$ cat config.mk
export PLATFORM = asap7
export DESIGN_NAME = mips_ex_unit
export DESIGN_NICKNAME = d
export VERILOG_FILES = /design/src/rtl/mips_ex_unit.sv
export SDC_FILE = /design/constraint.sdc
export NUM_CORES = 1
export LEC_CHECK = 0
export CAP_MARGIN = 20
export CORE_MARGIN = 0.75
export CORE_UTILIZATION = 35
export CORNER = BC
export DETAILED_ROUTE_END_ITERATION = 10
export DONT_BUFFER_PORTS = 1
export GPL_TIMING_DRIVEN = 0
export HOLD_SLACK_MARGIN = 12.0
export PLACE_DENSITY = 0.48
export SLEW_MARGIN = 20
export SYNTH_ARGS = -nofsm -noshare
export SYNTH_HDL_FRONTEND = slang
export SYNTH_SLANG_ARGS = --single-unit
$ cat constraint.sdc
# times in ps, capacitances in fF
create_clock -name clk -period 760 [get_ports clk]
set_input_delay 114 -clock clk [delete_from_list [all_inputs] [get_ports clk]]
set_output_delay 114 -clock clk [all_outputs]
set_load 5 [all_outputs]
$ cat src/rtl/mips_ex_unit.sv
// Execute stage of the five-stage MIPS core: main control, ALU control and a 32-bit ALU, one registered stage.
// Define OVF_DETECT_EN to add the registered signed-overflow output ovf.
module mips_ex_unit #(
    parameter int WIDTH = 32
) (
    input  logic             clk,
    input  logic             rst_n,
    input  logic [31:0]      instr,
    input  logic [WIDTH-1:0] rs_data,
    input  logic [WIDTH-1:0] rt_data,
    output logic [WIDTH-1:0] alu_result,
    output logic             zero,
    output logic [3:0]       aluctl,
    output logic [4:0]       wrreg,
    output logic             regdst,
    output logic             branch,
    output logic             memread,
    output logic             memwrite,
    output logic             memtoreg,
    output logic             regwrite,
    output logic             alusrc,
    output logic [1:0]       aluop,
`ifdef OVF_DETECT_EN
    output logic             ovf,
`endif
    output logic [WIDTH-1:0] store_data
);

    localparam logic [5:0] OP_RTYPE = 6'b000000;
    localparam logic [5:0] OP_LW    = 6'b100011;
    localparam logic [5:0] OP_SW    = 6'b101011;
    localparam logic [5:0] OP_BEQ   = 6'b000100;
    localparam logic [5:0] OP_ADDI  = 6'b001000;

    localparam logic [3:0] CTL_AND = 4'b0000;
    localparam logic [3:0] CTL_OR  = 4'b0001;
    localparam logic [3:0] CTL_ADD = 4'b0010;
    localparam logic [3:0] CTL_SUB = 4'b0110;
    localparam logic [3:0] CTL_SLT = 4'b0111;
    localparam logic [3:0] CTL_NOR = 4'b1100;
    localparam logic [3:0] CTL_XOR = 4'b1101;
    localparam logic [3:0] CTL_INV = 4'b1111;

    function automatic logic [3:0] alu_ctl(input logic [1:0] op, input logic [5:0] fn);
        logic [3:0] c;
        c = CTL_INV;
        case (op)
            2'b00: c = CTL_ADD;
            2'b01: c = CTL_SUB;
            2'b10: begin
                case (fn)
                    6'b100000: c = CTL_ADD;
                    6'b100010: c = CTL_SUB;
                    6'b100100: c = CTL_AND;
                    6'b100101: c = CTL_OR;
                    6'b100110: c = CTL_XOR;
                    6'b100111: c = CTL_NOR;
                    6'b101010: c = CTL_SLT;
                    default:   c = CTL_INV;
                endcase
            end
            default: c = CTL_INV;
        endcase
        return c;
    endfunction

    function automatic logic [WIDTH-1:0] alu_exec(input logic [3:0] ctl,
                                                  input logic signed [WIDTH-1:0] a,
                                                  input logic signed [WIDTH-1:0] b);
        logic [WIDTH-1:0] r;
        case (ctl)
            CTL_AND: r = a & b;
            CTL_OR:  r = a | b;
            CTL_ADD: r = a + b;
            CTL_SUB: r = a - b;
            CTL_XOR: r = a ^ b;
            CTL_NOR: r = ~(a | b);
            CTL_SLT: r = {{(WIDTH-1){1'b0}}, (a < b)};
            default: r = '0;
        endcase
        return r;
    endfunction

`ifdef OVF_DETECT_EN
    function automatic logic ovf_calc(input logic [3:0] ctl, input logic [WIDTH-1:0] a,
                                      input logic [WIDTH-1:0] b, input logic [WIDTH-1:0] r);
        logic o;
        o = 1'b0;
        if (ctl == CTL_ADD)
            o = (a[WIDTH-1] == b[WIDTH-1]) && (r[WIDTH-1] != a[WIDTH-1]);
        else if (ctl == CTL_SUB)
            o = (a[WIDTH-1] != b[WIDTH-1]) && (r[WIDTH-1] != a[WIDTH-1]);
        return o;
    endfunction
`endif

    logic [5:0]       opcode;
    logic [5:0]       funct;
    logic [WIDTH-1:0] imm_ext;
    logic             regdst_d, branch_d, memread_d, memwrite_d, memtoreg_d, regwrite_d, alusrc_d;
    logic [1:0]       aluop_d;
    logic [3:0]       aluctl_d;
    logic signed [WIDTH-1:0] op_a, op_b;
    logic [WIDTH-1:0] result_d;
    logic [4:0]       wrreg_d;
    // rs field and shamt are decoded elsewhere in the core and intentionally ignored here.
    logic             unused_fields;

    assign opcode        = instr[31:26];
    assign funct         = instr[5:0];
    assign imm_ext       = {{(WIDTH-16){instr[15]}}, instr[15:0]};
    assign unused_fields = ^{instr[25:21], instr[10:6]};

    always_comb begin
        regdst_d   = 1'b0;
        alusrc_d   = 1'b0;
        memtoreg_d = 1'b0;
        regwrite_d = 1'b0;
        memread_d  = 1'b0;
        memwrite_d = 1'b0;
        branch_d   = 1'b0;
        aluop_d    = 2'b00;
        case (opcode)
            OP_RTYPE: begin regdst_d = 1'b1; regwrite_d = 1'b1; aluop_d = 2'b10; end
            OP_LW:    begin alusrc_d = 1'b1; memtoreg_d = 1'b1; regwrite_d = 1'b1; memread_d = 1'b1; end
            OP_SW:    begin alusrc_d = 1'b1; memwrite_d = 1'b1; end
            OP_BEQ:   begin branch_d = 1'b1; aluop_d = 2'b01; end
            OP_ADDI:  begin alusrc_d = 1'b1; regwrite_d = 1'b1; end
            default:  ;
        endcase
    end

    assign aluctl_d = alu_ctl(aluop_d, funct);
    assign op_a     = rs_data;
    assign op_b     = alusrc_d ? imm_ext : rt_data;
    assign result_d = alu_exec(aluctl_d, op_a, op_b);
    assign wrreg_d  = regdst_d ? instr[15:11] : instr[20:16];

    // Stage boundary: everything the next pipeline stage needs is captured here.
    logic [WIDTH-1:0] alu_result_q, store_data_q;
    logic             zero_q, regdst_q, branch_q, memread_q, memwrite_q, memtoreg_q, regwrite_q, alusrc_q;
    logic [3:0]       aluctl_q;
    logic [4:0]       wrreg_q;
    logic [1:0]       aluop_q;

    always_ff @(posedge clk or negedge rst_n) begin
        if (!rst_n) begin
            alu_result_q <= '0;
            store_data_q <= '0;
            zero_q       <= 1'b0;
            aluctl_q     <= '0;
            wrreg_q      <= '0;
            regdst_q     <= 1'b0;
            branch_q     <= 1'b0;
            memread_q    <= 1'b0;
            memwrite_q   <= 1'b0;
            memtoreg_q   <= 1'b0;
            regwrite_q   <= 1'b0;
            alusrc_q     <= 1'b0;
            aluop_q      <= '0;
        end else begin
            alu_result_q <= result_d;
            store_data_q <= rt_data;
            zero_q       <= (result_d == '0);
            aluctl_q     <= aluctl_d;
            wrreg_q      <= wrreg_d;
            regdst_q     <= regdst_d;
            branch_q     <= branch_d;
            memread_q    <= memread_d;
            memwrite_q   <= memwrite_d;
            memtoreg_q   <= memtoreg_d;
            regwrite_q   <= regwrite_d;
            alusrc_q     <= alusrc_d;
            aluop_q      <= aluop_d;
        end
    end

`ifdef OVF_DETECT_EN
    logic ovf_q;
    always_ff @(posedge clk or negedge rst_n) begin
        if (!rst_n) ovf_q <= 1'b0;
        else        ovf_q <= ovf_calc(aluctl_d, op_a, op_b, result_d);
    end
    assign ovf = ovf_q;
`endif

    assign alu_result = alu_result_q;
    assign store_data = store_data_q;
    assign zero       = zero_q;
    assign aluctl     = aluctl_q;
    assign wrreg      = wrreg_q;
    assign regdst     = regdst_q;
    assign branch     = branch_q;
    assign memread    = memread_q;
    assign memwrite   = memwrite_q;
    assign memtoreg   = memtoreg_q;
    assign regwrite   = regwrite_q;
    assign alusrc     = alusrc_q;
    assign aluop      = aluop_q;

endmodule

$ cat asap7_excerpts/config.mk
# Excerpt of asap7/config.mk
# The design's config.mk overrides what is set with ?=.
export DONT_USE_CELLS          = *x1p*_ASAP7* *xp*_ASAP7*
export DONT_USE_CELLS          += SDF* ICG*
export IO_PLACER_H             ?= M4
export IO_PLACER_V             ?= M5
export PLACE_DENSITY ?= 0.60
export MIN_ROUTING_LAYER       ?= M2
export MIN_CLK_ROUTING_LAYER   ?= M4
export MAX_ROUTING_LAYER       ?= M7
$ cat asap7_excerpts/tech.lef
# Excerpt of asap7/lef/asap7_tech_1x_201209.lef
LAYER M1
  TYPE ROUTING ;
  DIRECTION VERTICAL ;
  PITCH 0.036 ;
  WIDTH 0.018 ;
END M1
LAYER M2
  TYPE ROUTING ;
  DIRECTION HORIZONTAL ;
  WIDTH 0.018 ;
  PITCH 0.045 0.036 ;
END M2
LAYER M3
  TYPE ROUTING ;
  DIRECTION VERTICAL ;
  PITCH 0.036 ;
  WIDTH 0.018 ;
END M3
LAYER M4
  TYPE ROUTING ;
  DIRECTION HORIZONTAL ;
  PITCH 0.048 ;
  WIDTH 0.024 ;
END M4
LAYER M5
  TYPE ROUTING ;
  DIRECTION VERTICAL ;
  PITCH 0.048 ;
  WIDTH 0.024 ;
END M5
LAYER M6
  TYPE ROUTING ;
  DIRECTION HORIZONTAL ;
  PITCH 0.064 ;
  WIDTH 0.032 ;
END M6
LAYER M7
  TYPE ROUTING ;
  DIRECTION VERTICAL ;
  PITCH 0.064 ;
  WIDTH 0.032 ;
  TYPE ROUTING ;
  DIRECTION VERTICAL ;
END M7
# Excerpt of asap7/lef/asap7sc7p5t_28_R_1x_220121a.lef
SITE asap7sc7p5t
  CLASS CORE ;
  SIZE 0.054 BY 0.270 ;
END asap7sc7p5t
$ cat asap7_excerpts/setRC.tcl
# Excerpt of asap7/setRC.tcl
# Resistance in kohm and capacitance in fF, per um of wire. Final timing uses extracted values instead.
set_layer_rc -layer M2 -resistance 4.62311E-02 -capacitance 1.84542E-01
set_layer_rc -layer M3 -resistance 3.63251E-02 -capacitance 1.53955E-01
set_layer_rc -layer M4 -resistance 2.03083E-02 -capacitance 1.89434E-01
set_layer_rc -layer M5 -resistance 1.93005E-02 -capacitance 1.71593E-01
set_layer_rc -layer M6 -resistance 1.18619E-02 -capacitance 1.76146E-01
set_layer_rc -layer M7 -resistance 1.25311E-02 -capacitance 1.47030E-01
set_wire_rc -signal -resistance 3.23151E-02 -capacitance 1.73323E-01
set_wire_rc -clock -resistance 5.13971E-02 -capacitance 1.44549E-01
$ cat asap7_excerpts/cells.lib
/* Parts of the Liberty data used for synthesis and timing (excerpt, values as in the source). It
   holds, for a selection of cell families, the type with the most instances after synthesis of the
   first run. It also covers part of the worst setup path after synthesis of the first run. Delay
   tables are given for some arcs of that path, cut to the rows and columns near its slews and
   loads. Where several tables fit an arc's edges, the slowest sets its delay; tables that set no
   delay on this path are left out. Further tables are examples, with their first few index points
   only. All files have the units and conditions of the first. Other cells, attributes and tables
   are omitted. */
/* asap7/lib/NLDM/asap7sc7p5t_AO_RVT_FF_nldm_211120.lib.gz */
library (asap7sc7p5t_AO_RVT_FF_nldm_211120) {
  delay_model : table_lookup;
  capacitive_load_unit (1,ff);
  leakage_power_unit : "1pW";
  time_unit : "1ps";
  voltage_unit : "1V";
  nom_temperature : 0;
  nom_voltage : 0.77;
  operating_conditions (PVT_0P77V_0C) {
    process : 1;
    temperature : 0;
    voltage : 0.77;
  }
  lu_table_template (delay_template_7x7_x1) {
    variable_1 : input_net_transition;
    variable_2 : total_output_net_capacitance;
  }
  power_lut_template (power_template_7x7_x1) {
    variable_1 : input_transition_time;
    variable_2 : total_output_net_capacitance;
  }
  cell (AO21x1_ASAP7_75t_R) {
    area : 0.08748;
    leakage_power () {
      value : 82.0151;
    }
    pin (Y) {
      direction : output;
      function : "(A1 * A2) + (B)";
      internal_power () {
        related_pin : "B";
        when : "(!A1 * !A2)";
        rise_power (power_template_7x7_x1) {
          index_1 ("5, 10, 20");
          index_2 ("0.72, 1.44, 2.88");
          values ( \
            "0.124563, 0.130423, 0.135505", \
            "0.118582, 0.123404, 0.128664", \
            "0.11508, 0.119451, 0.125006" \
          );
        }
      }
    }
    pin (A1) {
      direction : input;
      capacitance : 0.620008;
      rise_capacitance : 0.620008;
      fall_capacitance : 0.611597;
    }
    pin (A2) {
      direction : input;
      capacitance : 0.634173;
      rise_capacitance : 0.634173;
      fall_capacitance : 0.634001;
    }
    pin (B) {
      direction : input;
      capacitance : 0.634463;
      rise_capacitance : 0.626818;
      fall_capacitance : 0.634463;
    }
  }
  cell (AOI211x1_ASAP7_75t_R) {
    area : 0.17496;
    pin (Y) {
      direction : output;
      function : "(!A1 * !B * !C) + (!A2 * !B * !C)";
      timing () {
        related_pin : "C";
        timing_sense : negative_unate;
        timing_type : combinational;
        when : "(!A1 * A2 * !B)";
        cell_rise (delay_template_7x7_x1) {
          index_1 ("5, 10, 20, 40");
          index_2 ("0.72, 1.44");
          values ( \
            "8.62876, 11.4695", \
            "9.93695, 12.7942", \
            "12.3936, 15.6823", \
            "15.6179, 19.7792" \
          );
        }
      }
    }
    pin (A1) {
      direction : input;
      capacitance : 0.91577;
      rise_capacitance : 0.9071;
      fall_capacitance : 0.91577;
    }
    pin (A2) {
      direction : input;
      capacitance : 0.997;
      rise_capacitance : 0.981187;
      fall_capacitance : 0.997;
    }
    pin (B) {
      direction : input;
      capacitance : 0.975073;
      rise_capacitance : 0.958762;
      fall_capacitance : 0.975073;
    }
    pin (C) {
      direction : input;
      capacitance : 1.05968;
      rise_capacitance : 1.05968;
      fall_capacitance : 1.05803;
    }
  }
}
/* asap7/lib/NLDM/asap7sc7p5t_INVBUF_RVT_FF_nldm_220122.lib.gz */
library (asap7sc7p5t_INVBUF_RVT_FF_nldm_211120) {
  lu_table_template (delay_template_7x7_x1) {
    variable_1 : input_net_transition;
    variable_2 : total_output_net_capacitance;
  }
  cell (BUFx2_ASAP7_75t_R) {
    area : 0.0729;
    leakage_power () {
      value : 86.9786;
    }
    pin (Y) {
      direction : output;
      function : "A";
    }
    pin (A) {
      direction : input;
      capacitance : 0.577042;
      rise_capacitance : 0.577042;
      fall_capacitance : 0.576706;
    }
  }
  cell (BUFx3_ASAP7_75t_R) {
    area : 0.08748;
    pin (Y) {
      direction : output;
      function : "A";
      timing () {
        related_pin : "A";
        timing_sense : positive_unate;
        timing_type : combinational;
        cell_fall (delay_template_7x7_x1) {
          index_1 ("40, 80");
          index_2 ("2.88, 5.76, 11.52");
          values ( \
            "23.1935, 26.0286, 30.9357", \
            "29.7985, 32.795, 37.8172" \
          );
        }
      }
    }
    pin (A) {
      direction : input;
      capacitance : 0.693513;
      rise_capacitance : 0.693366;
      fall_capacitance : 0.693513;
    }
  }
  cell (INVx1_ASAP7_75t_R) {
    area : 0.04374;
    leakage_power () {
      value : 32.6162;
    }
    pin (Y) {
      direction : output;
      function : "!A";
    }
    pin (A) {
      direction : input;
      capacitance : 0.683716;
      rise_capacitance : 0.683678;
      fall_capacitance : 0.683716;
    }
  }
}
/* asap7/lib/NLDM/asap7sc7p5t_OA_RVT_FF_nldm_211120.lib.gz */
library (asap7sc7p5t_OA_RVT_FF_nldm_211120) {
  lu_table_template (delay_template_7x7_x1) {
    variable_1 : input_net_transition;
    variable_2 : total_output_net_capacitance;
  }
  cell (OA21x2_ASAP7_75t_R) {
    area : 0.10206;
    pin (Y) {
      direction : output;
      function : "(A1 * B) + (A2 * B)";
      timing () {
        related_pin : "B";
        timing_sense : positive_unate;
        timing_type : combinational;
        when : "(A1 * A2)";
        cell_fall (delay_template_7x7_x1) {
          index_1 ("10, 20");
          index_2 ("1.44, 2.88, 5.76");
          values ( \
            "14.1352, 16.1933, 19.8461", \
            "17.1927, 19.2881, 22.9558" \
          );
        }
      }
    }
    pin (A1) {
      direction : input;
      capacitance : 0.618357;
      rise_capacitance : 0.61012;
      fall_capacitance : 0.618357;
    }
    pin (A2) {
      direction : input;
      capacitance : 0.64849;
      rise_capacitance : 0.64849;
      fall_capacitance : 0.648421;
    }
    pin (B) {
      direction : input;
      capacitance : 0.636321;
      rise_capacitance : 0.636321;
      fall_capacitance : 0.629252;
    }
  }
}
/* asap7/lib/NLDM/asap7sc7p5t_SIMPLE_RVT_FF_nldm_211120.lib.gz */
library (asap7sc7p5t_SIMPLE_RVT_FF_nldm_250407) {
  lu_table_template (delay_template_7x7) {
    variable_1 : input_net_transition;
    variable_2 : total_output_net_capacitance;
  }
  power_lut_template (power_template_7x7) {
    variable_1 : input_transition_time;
    variable_2 : total_output_net_capacitance;
  }
  cell (AND2x2_ASAP7_75t_R) {
    area : 0.08748;
    cell_leakage_power : 91.3895;
    leakage_power () {
      value : 91.3895;
    }
    pin (Y) {
      direction : output;
      function : "(A * B)";
    }
    pin (A) {
      direction : input;
      capacitance : 0.565527;
      rise_capacitance : 0.565527;
      fall_capacitance : 0.554236;
    }
    pin (B) {
      direction : input;
      capacitance : 0.577011;
      rise_capacitance : 0.576139;
      fall_capacitance : 0.577011;
    }
  }
  cell (AND3x1_ASAP7_75t_R) {
    area : 0.08748;
    pin (Y) {
      direction : output;
      function : "(A * B * C)";
      timing () {
        related_pin : "A";
        timing_sense : positive_unate;
        timing_type : combinational;
        cell_rise (delay_template_7x7) {
          index_1 ("20, 40");
          index_2 ("1.44, 2.88");
          values ( \
            "22.4517, 26.9087", \
            "25.891, 30.4629" \
          );
        }
      }
      timing () {
        related_pin : "C";
        timing_sense : positive_unate;
        timing_type : combinational;
        cell_rise (delay_template_7x7) {
          index_1 ("20, 40");
          index_2 ("2.88, 5.76, 11.52");
          values ( \
            "26.0782, 34.0846, 49.3432", \
            "27.9541, 36.0842, 51.4143" \
          );
        }
      }
    }
    pin (A) {
      direction : input;
      capacitance : 0.653322;
      rise_capacitance : 0.652422;
      fall_capacitance : 0.653322;
    }
    pin (B) {
      direction : input;
      capacitance : 0.612447;
      rise_capacitance : 0.612447;
      fall_capacitance : 0.601276;
    }
    pin (C) {
      direction : input;
      capacitance : 0.645417;
      rise_capacitance : 0.645417;
      fall_capacitance : 0.633478;
    }
  }
  cell (FAx1_ASAP7_75t_R) {
    area : 0.20412;
    pin (CON) {
      direction : output;
      function : "(!A * !B) + (!A * !CI) + (!B * !CI)";
      timing () {
        related_pin : "CI";
        timing_sense : negative_unate;
        timing_type : combinational;
        when : "(A * !B)";
        cell_fall (delay_template_7x7) {
          index_1 ("10, 20");
          index_2 ("0.72, 1.44");
          values ( \
            "12.4386, 15.5025", \
            "15.3452, 18.5059" \
          );
        }
      }
    }
    pin (SN) {
      direction : output;
      function : "(A * B * !CI) + (A * !B * CI) + (!A * B * CI) + (!A * !B * !CI)";
    }
    pin (A) {
      direction : input;
      capacitance : 2.04328;
      rise_capacitance : 2.04328;
      fall_capacitance : 2.0414;
    }
    pin (B) {
      direction : input;
      capacitance : 2.24198;
      rise_capacitance : 2.23871;
      fall_capacitance : 2.24198;
    }
    pin (CI) {
      direction : input;
      capacitance : 1.65129;
      rise_capacitance : 1.64904;
      fall_capacitance : 1.65129;
    }
  }
  cell (NAND2x1_ASAP7_75t_R) {
    area : 0.08748;
    cell_leakage_power : 73.0228;
    leakage_power () {
      value : 73.0228;
    }
    pin (Y) {
      direction : output;
      function : "(!A) + (!B)";
      internal_power () {
        related_pin : "B";
        rise_power (power_template_7x7) {
          index_1 ("5, 10");
          index_2 ("0.72, 1.44, 2.88");
          values ( \
            "0.258992, 0.283162, 0.305277", \
            "0.236216, 0.257186, 0.281577" \
          );
        }
      }
    }
    pin (A) {
      direction : input;
      capacitance : 1.07898;
      rise_capacitance : 1.07898;
      fall_capacitance : 1.04531;
    }
    pin (B) {
      direction : input;
      capacitance : 1.08055;
      rise_capacitance : 1.07894;
      fall_capacitance : 1.08055;
    }
  }
  cell (NOR2x1_ASAP7_75t_R) {
    area : 0.08748;
    pin (Y) {
      direction : output;
      function : "(!A * !B)";
      timing () {
        related_pin : "A";
        timing_sense : negative_unate;
        timing_type : combinational;
        cell_rise (delay_template_7x7) {
          index_1 ("20, 40, 80, 160");
          index_2 ("0.72, 1.44, 2.88, 5.76");
          values ( \
            "9.68593, 12.0373, 16.2116, 23.694", \
            "11.8207, 14.7139, 19.708, 28.227", \
            "14.3046, 18.1744, 24.5239, 34.8944", \
            "17.0951, 22.3245, 30.7872, 44.084" \
          );
        }
      }
    }
    pin (A) {
      direction : input;
      capacitance : 1.08944;
      rise_capacitance : 1.05275;
      fall_capacitance : 1.08944;
    }
    pin (B) {
      direction : input;
      capacitance : 1.10419;
      rise_capacitance : 1.10419;
      fall_capacitance : 1.10223;
    }
  }
}
Yosys cells after proc, flatten, opt, wreduce, memory -nomap -nowiden

Index checks and enable logic that the tools add are counted.

Flip-flop bits (word level): 82
Input bits: 98
Output and inout port bits: 83

$add $sub $neg: 2
Order comparisons: 1
Equal/unequal tests: 19
Muxes and demuxes: 12
Bitwise operators: 4
Reductions and logical operators: 6

Operator list:

| kind                                                                  | count |
|---|---|
| 32-bit case mux with 7 select lines                                   | 1 |
| 6-bit equality test, second input constant                            | 9 |
| 32-bit adder                                                          | 1 |
| 32-bit AND                                                            | 1 |
| 32-bit logical NOT                                                    | 1 |
| 32-bit < comparator                                                   | 1 |
| 32-bit 2-to-1 mux                                                     | 1 |
| 32-bit inverter                                                       | 1 |
| 32-bit bitwise OR                                                     | 1 |
| 32-bit subtractor                                                     | 1 |
| 32-bit bitwise XOR                                                    | 1 |
| 4-bit case mux with 7 select lines                                    | 1 |
| 4-bit case mux with 3 select lines                                    | 1 |
| 4-bit by 3-bit equality test with 1-bit output, second input constant | 2 |
| 4-bit equality test, second input constant                            | 2 |
| 6-bit by 3-bit equality test with 1-bit output, second input constant | 1 |
| 6-bit by 4-bit equality test with 1-bit output, second input constant | 1 |
| 6-bit logical NOT                                                     | 1 |
| 1-bit 2-to-1 mux                                                      | 6 |
| 3-bit OR reduction                                                    | 2 |
| 5-bit 2-to-1 mux                                                      | 1 |
| 4-bit by 1-bit equality test with 1-bit output, second input constant | 1 |
| 4-bit by 2-bit equality test with 1-bit output, second input constant | 1 |
| 4-bit logical NOT                                                     | 1 |
| 4 further kinds                                                       | 4 |

Depth between registers and ports, before layout

Gate-level depths: netlist of the first run.

Word-level depth: 8
Mapped depth: 24
Depth with buffers taken out: 21

Worst setup path before layout of the first run

OpenSTA, ideal clock, no wires.

Kind: input -> register
Start point: in instr[27]
End point: reg zero_q (netlist: zero)
Library setup time: 14.5 ps
Data arrival time: 596.7 ps
Setup slack: 148.8 ps
Stages on the path: 22
Buffers on the path: 1
Cells stage by stage: AND3x2 -> AOI21x1 -> BUFx3 -> OAI21x1 -> AOI211x1 -> NOR2x1 -> AND3x1 -> AND3x1 -> AO221x1 -> AO31x2 -> MAJx2 -> MAJx2 -> FAx1 -> OA21x2 -> AO32x1 -> AOI211x1 -> AND4x1 -> AND4x1 -> AND4x1 -> AND5x1 -> AND5x1 -> AND2x4

Cells in the longest elaborated chain, start to end: 8
Elaborated cells on any way between the ends: 29
Those cells by class: add/sub (2); order compare (1); eq/ne (12); mux (5); bitwise (4); reduce/logical (5)

RTL lines:

| what                                                      | RTL line | text |
|---|---|---|
| from (decl)                                               | 8        | `input logic [31:0] instr,` |
| branches (longest 6 deep; another with 32-bit subtractor) | n/a      |  |
| 32-bit case mux with 7 select lines *                     | 71       | `case (ctl)` |
| 32-bit logical NOT *                                      | 164      | `zero_q <= (result_d == '0);` |
| to (signal assigned)                                      | 164      |  |
| to (decl)                                                 | 141      | `logic zero_q, regdst_q, branch_q, memread_q, memwrite_q, memtoreg_q, regwrite_q, alusrc_q;` |

Mark *: on every way between the ends.

Worst setup path after layout of the first run

Ends and elaborated chain as after synthesis.

Cells and area after synthesis of the first run, for the excerpt's cell types

Instances and area:

| cell type                     | count | area (sq um) |
|---|---|---|
| INVx1                         | 187   | 8.179 |
| AO21x1                        | 144   | 12.597 |
| NAND2x1                       | 142   | 12.422 |
| AND2x2                        | 123   | 10.760 |
| BUFx2                         | 86    | 6.269 |
| OA21x2                        | 73    | 7.450 |
| AND3x1                        | 72    | 6.299 |
| NOR2x1                        | 56    | 4.899 |
| AOI211x1                      | 21    | 3.674 |
| BUFx3                         | 6     | 0.525 |
| FAx1                          | 3     | 0.612 |
| types not in the excerpt (38) | 697   | 108.256 |
| total                         | 1610  | 181.944 |

Cell delays on the worst setup path before layout of the first run

OpenSTA, ideal clock, no wires.

Kind: input -> register
Arrival at the input port: 114.0 ps

Arcs:

| cell type | pins      | edges        | slew at the input (ps) | fanout | load (fF) | cell delay (ps) | output arrival (ps) |
|---|---|---|---|---|---|---|---|
| AND3x2    | C to Y    | rise to rise | 0.0                    | 5      | 3.79      | 24.6            | 138.6 |
| AOI21x1   | B to Y    | rise to fall | 17.4                   | 10     | 8.75      | 23.5            | 162.1 |
| BUFx3     | A to Y    | fall to fall | 43.5                   | 10     | 9.16      | 29.5            | 191.7 |
| OAI21x1   | A2 to Y   | fall to rise | 19.1                   | 6      | 4.83      | 21.6            | 213.2 |
| AOI211x1  | A1 to Y   | rise to fall | 35.8                   | 5      | 4.46      | 32.5            | 245.8 |
| NOR2x1    | A to Y    | fall to rise | 51.3                   | 3      | 1.83      | 17.2            | 262.9 |
| AND3x1    | C to Y    | rise to rise | 20.5                   | 4      | 3.78      | 28.6            | 291.5 |
| AND3x1    | A to Y    | rise to rise | 26.7                   | 2      | 1.70      | 24.4            | 315.9 |
| AO221x1   | B2 to Y   | rise to rise | 15.1                   | 1      | 1.00      | 19.5            | 335.5 |
| AO31x2    | B to Y    | rise to rise | 11.3                   | 3      | 2.67      | 21.5            | 357.0 |
| MAJx2     | C to Y    | rise to rise | 13.3                   | 1      | 1.07      | 18.2            | 375.2 |
| MAJx2     | C to Y    | rise to rise | 8.6                    | 1      | 1.65      | 18.3            | 393.5 |
| FAx1      | CI to CON | rise to fall | 10.1                   | 1      | 0.63      | 12.1            | 405.6 |
| OA21x2    | B to Y    | fall to fall | 19.8                   | 1      | 0.51      | 15.8            | 421.4 |
| AO32x1    | A3 to Y   | fall to fall | 6.1                    | 1      | 1.06      | 23.2            | 444.6 |
| AOI211x1  | C to Y    | fall to rise | 10.3                   | 2      | 1.31      | 12.4            | 457.0 |
| AND4x1    | D to Y    | rise to rise | 19.3                   | 1      | 0.63      | 22.7            | 479.7 |
| AND4x1    | D to Y    | rise to rise | 9.9                    | 1      | 0.63      | 21.8            | 501.5 |
| AND4x1    | D to Y    | rise to rise | 10.0                   | 1      | 0.52      | 21.3            | 522.8 |
| AND5x1    | C to Y    | rise to rise | 9.3                    | 1      | 0.52      | 28.3            | 551.1 |
| AND5x1    | D to Y    | rise to rise | 11.2                   | 1      | 1.09      | 30.9            | 582.0 |
| AND2x4    | B to Y    | rise to rise | 14.4                   | 1      | 0.62      | 14.7            | 596.7 |

Data arrival time: 596.7 ps
Required time: 745.5 ps
Setup slack: 148.8 ps

==> impl_metrics.py, run 1 <==
metrics = {
    "status": {
        "status": "completed",
    },
    "drt": {
        "first_pass_iters": 4,
        "route.m3.wl_um": 3140,
        "final_antenna_net_count": 0,
        "wl_m4_um": 773,
        "drt_iter0_markers": 430,
        "routed.top_layer": "M5",
        "vias": 16800,
        "drc": 0,
        "routed_wl_um": 6880,
        "wl_per_cell_um": 3.67,
        "wirelength_m2_um": 2770,
        "viasPerCell": 8.98,
    },
    "final_layout": {
        "fill_cells": 2758,
        "layout.nets": 1801,
        "area_growth_pct": 5.83,
        "antennaDiodeCount": 0,
        "drive_above_1_share": 0.337,
        "fin_util": 0.373,
    },
    "global_route": {
        "grt_pass1_vias": 14200,
        "grt_usage": 0.138,
        "grt_overflow": 0,
        "grt_pass1_wl_um": 9470,
        "grt_max_degree": 81,
    },
    "worst_setup_path": {
        "critPathCaptureType": "flop",
        "start_kind": "input port",
        "crit_chain": "AND3x2, AOI21x1, BUFx3, OAI21x1, AOI221x1, NOR2x1, AND2x2, AO21x1, AO221x1, AO31x2, MAJx2, MAJx2, FAx1, OA21x2, AO32x1, AOI211x1, AND4x1, AND4x1, AND4x1, AND5x1, AND5x1, AND2x4",
        "critical-path-slowest-cell": "AOI221x1",
        "worst-setup-path-type": "input port to flop",
        "cp.arrival_ps": 701,
        "cp_data_required_time_ps": 792,
        "max_stage_delay_ps": 53,
        "startpoint": "instr[27]",
        "cp_common_cell": "AND4x1",
        "path_max_fanout": 10,
    },
    "synthesis": {
        "yosys-top-cells-count": "187 x INVx1, 144 x AO21x1, 142 x NAND2x1, 123 x AND2x2, 86 x BUFx2",
        "synth_top_cell_by_area": "DFFASRHQNx1",
        "synth.cell_area_um2": 182,
        "yosys_warnings": 1,
        "synth_flop_cell": "DFFASRHQNx1",
        "synth-async-reset-ratio": 1.00,
        "ys_seq_area_frac": 0.167,
        "synth.avg_cell_area_um2": 0.113,
        "synth_cells": 1610,
        "ys_seq_elements": 80,
        "synth_top_area_share": 0.167,
        "synth.top_cells.by_area": "DFFASRHQNx1 17%, AO21x1 6.9%, NAND2x1 6.8%",
        "yosysMostFrequentCell": "INVx1",
        "synth.distinct_cells": 49,
    },
    "timing": {
        "tightest_slew_ps": 156,
        "drv_slew": 0,
        "fmax_mhz": 1500,
        "rsz0062_at_grt": "false",
        "post-route-min-period_ps": 669,
        "timing_hold_violations_final": 0,
        "fin_ws_ps": 91.4,
        "setup_viol": 0,
        "relSlewSlack": 0.512,
        "period_share": 0.880,
        "finalSetupTns_ps": 0,
    },
    "clock_network": {
        "cts_resized": 0,
        "clockBufferDepth": 2,
        "postCtsHoldBufs": 0,
        "post-cts-setup-buffers": 0,
        "cts_buffers": 9,
        "htreeDepth": 3,
        "clk_pin_slew_ps": 14,
        "root_buffer": "BUFx8",
        "cts_tree": "done",
        "clock-sinks": 80,
    },
    "power": {
        "p_leak_uw": 0.113,
        "vdd_drop_max_mv": 0.931,
        "power.density_mw_per_mm2": 3440,
    },
    "floorplan": {
        "floorplan.initialDensity": 0.352,
        "row_count": 84,
        "die_x_um": 24.3,
        "fp.coreArea_um2": 517,
        "io_pins": 181,
        "dieHeight_um": 24.3,
        "die_area_um2": 590,
    },
    "hold_path": {
        "min_path_type": "input port to async pin",
    },
    "placed_design": {
        "place.gp.congestion": 0.629,
        "dp_hpwl_um": 5460,
        "io_buffers": 0,
        "preCtsSetupSlack_ps": 42.0,
    },
    "run": {
        "drv_cap": 0,
    },
}
per-stage QoR:
step                      std cells  power, µW  area [µm²]  hold WS (ps)
final                          1873        663         193          52.3
after global routing           1873        685         193          47.7
after detailed placement       1857        529         190           104
after CTS                      1873        664         193          47.3
after global placement         1857        528         190           104
after floorplan                1689        480         185          97.1
final cells by class:
cell class | instances | area [µm²] | area share
well taps | 168 | 4.90 | 0.0254
multi-input cells | 1242 | 136 | 0.704
plain buffers | 100 | 7.87 | 0.0409
clock buffers | 12 | 1.90 | 0.00984
flip-flops and latches | 80 | 30.3 | 0.158
inverters | 187 | 8.18 | 0.0425
clock inverters | 4 | 0.350 | 0.00182
tie cells | 80 | 3.50 | 0.0182
kinds of logic after synthesis:
group	share of synthesized area
flops	0.167
other cells	0.000240
xor+xnor	0.0335
fa+ha+maj	0.0373
compound gates	0.353
simple gates	0.321
buf+inv	0.0882
layer usage:
metal	up-vias	global-route usage
M7	-	0
M6	0	0
M5	0	0.0297
M4	144	0.0443
M3	1309	0.264
M2	9512	0.333
M1	5857	-
worst max-delay path, delay by kind of cell:
family	cells	cell delay, ps
and+or+nand+nor	9	243
AOI/OAI and AO/OA	9	231
adders and majority gates	3	60
buffers and inverters	1	37
worst max path at each step:
stage,to,slack [ps],depth (start not counted)
detailed placement,zero,42,22
floorplan,zero,149,22
global placement,zero,43,22
CTS,zero,93,22
finish,zero,91,22
global route,zero,72,22
registers in the layout, indices dropped and copies added, names as in the netlist:
| name | count |
|---|---|
| alusrc | 1 |
| regwrite | 1 |
| aluop | 2 |
| alu_result | 32 |
| zero | 1 |
| memtoreg | 1 |
| memwrite | 1 |
| store_data | 32 |
| wrreg | 5 |
| aluctl | 4 |
power by group:
group          internal, µW  total (µW)  leakage [µW]  switching, µW
Clock                  66.1         133       0.00187           67.1
Sequential              148         153       0.00946           4.72
Combinational           152         377         0.102            225
placed cells by master, fill, tap and decap left out, types with 18 or more instances in the layout:
cell type / Yosys / layout
AOI211x1: 21 / 21
TIEHIx1: 1 / 80
AO21x1: 144 / 144
OA211x2: 61 / 61
OR2x2: 58 / 58
OR4x1: 34 / 34
AND4x1: 38 / 38
OA21x2: 73 / 73
DFFASRHQNx1: 80 / 80
AND2x2: 123 / 123
XNOR2x2: 27 / 27
NOR2x1: 56 / 56
AO32x1: 24 / 24
OR3x1: 66 / 66
AND3x1: 72 / 72
AO221x1: 25 / 25
INVx1: 187 / 187
OAI21x1: 35 / 35
BUFx2: 86 / 88
NAND2x1: 142 / 142
AOI21x1: 49 / 49
MAJx2: 47 / 47
AO211x2: 18 / 18
No activity file was read; power rests on OpenSTA's default activity.
==> run 2, diff against run 1 <==
- CORE_UTILIZATION: 35 -> 45
- CTS_CLUSTER_DIAMETER: unset -> 10
- PLACE_DENSITY: 0.48 -> 0.59
==> run 2 against run 1 <==
  * Highest routed layer is now M6
  * First-iteration DRC count rose by 3.5%
  * Hold slack got worse by 13 ps
  * Clock power decreased by 20%
  * Power is 4.7% lower
  * Global-route usage grew 2.1 points
  * Cell count shrank 1.1%
  * Worst setup slack better by 20 ps
  * Design area down 0.60%
  * Non-clock buffer count did not move
==> impl_metrics.py, run 2 (synthesized netlist as in run 1, its figures left out) <==
metrics = {
    "status": {
        "status": "completed",
    },
    "final_layout": {
        "area_growth_pct": 5.19,
        "fill_cells": 2347,
        "drive_above_1_share": 0.337,
        "seqCellArea_um2": 30.3,
        "design_area_um2": 191,
        "layout_common_cells": "187 x INVx1, 144 x AO21x1, 142 x NAND2x1",
        "multi_input_area_um2": 136,
        "antennaDiodeCount": 0,
        "final_common_cell": "INVx1",
        "fin_util": 0.477,
        "layout.nets": 1801,
    },
    "drt": {
        "drt_iter0_markers": 445,
        "final_antenna_net_count": 0,
        "first_pass_iters": 4,
        "viasPerCell": 9.03,
        "wl_per_cell_um": 3.36,
        "drc": 0,
        "vias": 16700,
        "routed_wl_um": 6220,
    },
    "timing": {
        "timing_hold_violations_final": 0,
        "finalSetupTns_ps": 0,
        "relSlewSlack": 0.593,
        "fin_ws_ps": 112,
        "period_share": 0.853,
        "fmax_mhz": 1540,
        "drv_slew": 0,
        "post-route-min-period_ps": 648,
        "tightest_slew_ps": 130,
        "setup_viol": 0,
        "rsz0062_at_grt": "false",
    },
    "placed_design": {
        "dp_hpwl_um": 5040,
        "place.gp.congestion": 0.649,
        "dpl_cell_area_um2": 190,
        "preCtsSetupSlack_ps": 56.4,
        "io_buffers": 0,
    },
    "clock_network": {
        "root_buffer": "BUFx4",
        "cts_tree": "done",
        "clockBufferDepth": 2,
        "clock-sinks": 80,
        "cts_resized": 0,
        "postCtsHoldBufs": 0,
        "cts_buffers": 9,
        "htreeDepth": 3,
        "clk_pin_slew_ps": 20,
        "post-cts-setup-buffers": 0,
    },
    "floorplan": {
        "row_count": 74,
        "die_x_um": 21.6,
        "io_pins": 181,
        "die_area_um2": 467,
        "floorplan.initialDensity": 0.453,
        "dieHeight_um": 21.6,
        "fp.coreArea_um2": 401,
    },
    "worst_setup_path": {
        "critPathBufInv": 1,
        "cp_data_required_time_ps": 799,
        "start_kind": "input port",
        "cp_common_cell": "AND4x1",
        "path_max_fanout": 10,
        "critical-path-slowest-cell": "AOI221x1",
        "crit_chain": "AND3x2, AOI21x1, BUFx3, OAI21x1, AOI221x1, NOR2x1, AND2x2, AO21x1, AO221x1, AO31x2, MAJx2, MAJx2, FAx1, OA21x2, AO32x1, AOI211x1, AND4x1, AND4x1, AND4x1, AND5x1, AND5x1, AND2x4",
        "worst-setup-path-type": "input port to flop",
        "startpoint": "instr[27]",
        "cp.arrival_ps": 687,
        "cp_top_family": "compound AO/OA/AOI/OAI gates",
        "max_stage_delay_ps": 50,
        "critPathCaptureType": "flop",
    },
    "global_route": {
        "grt_pass1_wl_um": 8750,
        "grt_max_degree": 81,
        "grt_overflow": 0,
        "grt_pass1_vias": 14100,
        "grt_usage": 0.158,
    },
    "run": {
        "drv_cap": 0,
    },
    "power": {
        "vdd_drop_max_mv": 1.03,
        "p_leak_uw": 0.113,
        "power.density_mw_per_mm2": 3300,
    },
    "hold_path": {
        "min_path_type": "input port to async pin",
    },
}
run 2: cell types whose count changed in the layout (fill, tap and decap cells not counted):
cell / before / now
INVx4: 0 / 1
BUFx8: 10 / 2
BUFx4: 0 / 9
INVx5: 2 / 1
BUFx2: 88 / 87
run 2: power breakdown:
group	internal [µW]	total, µW	switching [µW]
sequential	147	152	4.90
combinational	152	374	222
clock	44.9	106	60.7
total	344	631	287
run 2: stage by stage:
| stage | cells | hold WS [ps] | total power [µW] |
|---|---|---|---|
| 2_1_floorplan | 1689 | 97.1 | 480 |
| 3_3_place_gp | 1837 | 100 | 523 |
| 3_5_place_dp | 1837 | 101 | 525 |
| 4_1_cts | 1853 | 36.5 | 630 |
| 5_1_grt | 1853 | 34.9 | 651 |
| 6_report | 1853 | 39.6 | 631 |
run 2: metal layers:
layer | vias up | wire (µm) | track usage
M1 | 5857 | - | -
M7 | - | 0 | 0
M3 | 1536 | 2820 | 0.299
M5 | 6 | 179 | 0.0317
M6 | 0 | 5 | 0
M2 | 9159 | 2280 | 0.379
M4 | 178 | 933 | 0.0641
run 2: final timing paths:
path | to | cells after the start
max | zero | 22
min | alu_result[3] | 0
max in group asynchronous | store_data[27] | 0
min in group clk | store_data[10] | 0
run 2: area by class of cell:
| type | count | area share |
|---|---|---|
| clock inverters | 4 | 0.00175 |
| flip-flops and latches | 80 | 0.158 |
| tie cells | 80 | 0.0183 |
| inverters | 187 | 0.0427 |
| clock buffers | 12 | 0.00701 |
| multi-input cells | 1242 | 0.708 |
| plain buffers | 100 | 0.0411 |
| well taps | 148 | 0.0225 |
==> run 3, diff against run 2 <==
- GPL_TIMING_DRIVEN: 0 -> unset
==> run 3 against run 2 <==
  * Sequential power about the same
  * Via count down 5.8%
  * Worst setup slack worse by 2.7 ps
  * Sequential cell count unchanged
  * Utilization down 1.5 points
  * Non-clock buffer count shrank 82
  * Cell count fell by 4.5%
  * Largest power group unchanged
  * Critical endpoint unchanged
==> impl_metrics.py, run 3 (synthesized netlist as in run 1, its figures left out) <==
metrics = {
    "status": {
        "status": "completed",
    },
    "timing": {
        "tightest_slew_ps": 218,
        "post-route-min-period_ps": 651,
        "fin_hold_ws_ps": 40.5,
        "timing_hold_violations_final": 0,
        "period_share": 0.856,
        "drv_slew": 0,
        "rsz0062_at_grt": "false",
        "fin_ws_ps": 109,
        "finalSetupTns_ps": 0,
        "setup_viol": 0,
        "relSlewSlack": 0.318,
        "fmax_mhz": 1540,
    },
    "placed_design": {
        "io_buffers": 0,
        "preCtsSetupSlack_ps": 63.4,
        "dp_cells": 1755,
        "dp_hpwl_um": 4260,
        "place.gp.congestion": 0.624,
    },
    "global_route": {
        "grt_overflow": 0,
        "grt_pass1_wl_um": 7840,
        "grt_pass1_vias": 13500,
        "grt_usage": 0.138,
        "grt_max_degree": 81,
    },
    "final_layout": {
        "fill_cells": 2204,
        "stdcell_count": 1769,
        "antennaDiodeCount": 0,
        "layout_common_cells": "187 x INVx1, 143 x AO21x1, 142 x NAND2x1",
        "final_common_cell": "INVx1",
        "area_growth_pct": 1.80,
        "layout.nets": 1719,
        "drive_above_1_share": 0.304,
    },
    "clock_network": {
        "clk_pin_slew_ps": 20,
        "post-cts-setup-buffers": 0,
        "htreeDepth": 3,
        "root_buffer": "BUFx4",
        "clockBufferDepth": 2,
        "cts_tree": "done",
        "cts_resized": 0,
        "postCtsHoldBufs": 0,
        "cts_buffers": 9,
        "clock-sinks": 80,
    },
    "floorplan": {
        "die_x_um": 21.6,
        "row_count": 74,
        "fp.coreArea_um2": 401,
        "dieHeight_um": 21.6,
        "io_pins": 181,
        "floorplan.initialDensity": 0.453,
        "die_area_um2": 467,
    },
    "worst_setup_path": {
        "critPathCaptureType": "flop",
        "startpoint": "instr[27]",
        "path_max_fanout": 45,
        "cp_data_required_time_ps": 798,
        "cp.arrival_ps": 689,
        "worst-setup-path-type": "input port to flop",
        "start_kind": "input port",
    },
    "power": {
        "vdd_drop_max_mv": 0.955,
        "p_leak_uw": 0.108,
        "power.density_mw_per_mm2": 3310,
    },
    "drt": {
        "viasPerCell": 8.91,
        "drt_iter0_markers": 417,
        "first_pass_iters": 4,
        "wl_per_cell_um": 3.06,
        "drc": 0,
        "final_antenna_net_count": 0,
        "routed_wl_um": 5410,
        "vias": 15800,
    },
    "hold_path": {
        "min_path_type": "input port to async pin",
    },
    "run": {
        "drv_cap": 0,
    },
}
run 3: cell types whose count changed in the layout (fill, tap and decap cells not counted), moves of 2 or more:
cell    previous run  this run
BUFx6f             5         3
BUFx12             0         2
BUFx4f             3         0
BUFx3              6        15
BUFx8              2         0
BUFx2             87         1
run 3: through the flow:
stage          utilization  cell area, µm²  total power, µW
2_1_floorplan            -             185              480
3_3_place_gp         0.457             184              506
3_5_place_dp         0.457             184              508
4_1_cts              0.461             185              614
5_1_grt              0.461             185              635
6_report             0.461             185              614
run 3: final cells by class:
class                   instances  area [µm²]  area share
multi-input cells            1242         136       0.732
inverters                     187        8.18      0.0442
tie cells                      80        3.50      0.0189
well taps                     148        4.32      0.0233
clock buffers                  12        1.46     0.00787
clock inverters                 2       0.160    0.000866
repair buffers                 18        1.75     0.00945
flip-flops and latches         80        30.3       0.164
run 3: where the power goes:
part           switching, µW  leakage (µW)  internal [µW]
registers               5.01       0.00946            147
logic                    208        0.0968            147
clock network           57.8       0.00130           49.0
total                    271         0.108            343
run 3: path summary, 6_finish.rpt:
check,to,depth (start not counted)
min,alu_result[9],0
max,zero,22
max in group asynchronous,store_data[23],0
min in group clk,store_data[21],0
run 3: critical path: stages:
cell	delay, ps
AND3x2	25
AO21x2	33
BUFx6f	32
AO22x1	33
NAND2x1	24
OR3x1	27
OA22x2	26
OA221x2	30
NOR2x1	13
AO31x2	23
MAJx2	19
MAJx2	20
FAx1	25
OA21x2	22
AO32x1	24
AOI211x1	21
AND4x1	24
AND4x1	22
AND4x1	23
AND5x1	32
AND5x1	32
AND2x4	15
run 3: per-layer routing:
layer	wire (µm)	global-route usage	share of wire
M7	0	0	0
M6	0	0	0
M5	152	0.0287	0.028
M4	709	0.0464	0.13
M3	2430	0.256	0.45
M2	2120	0.343	0.39
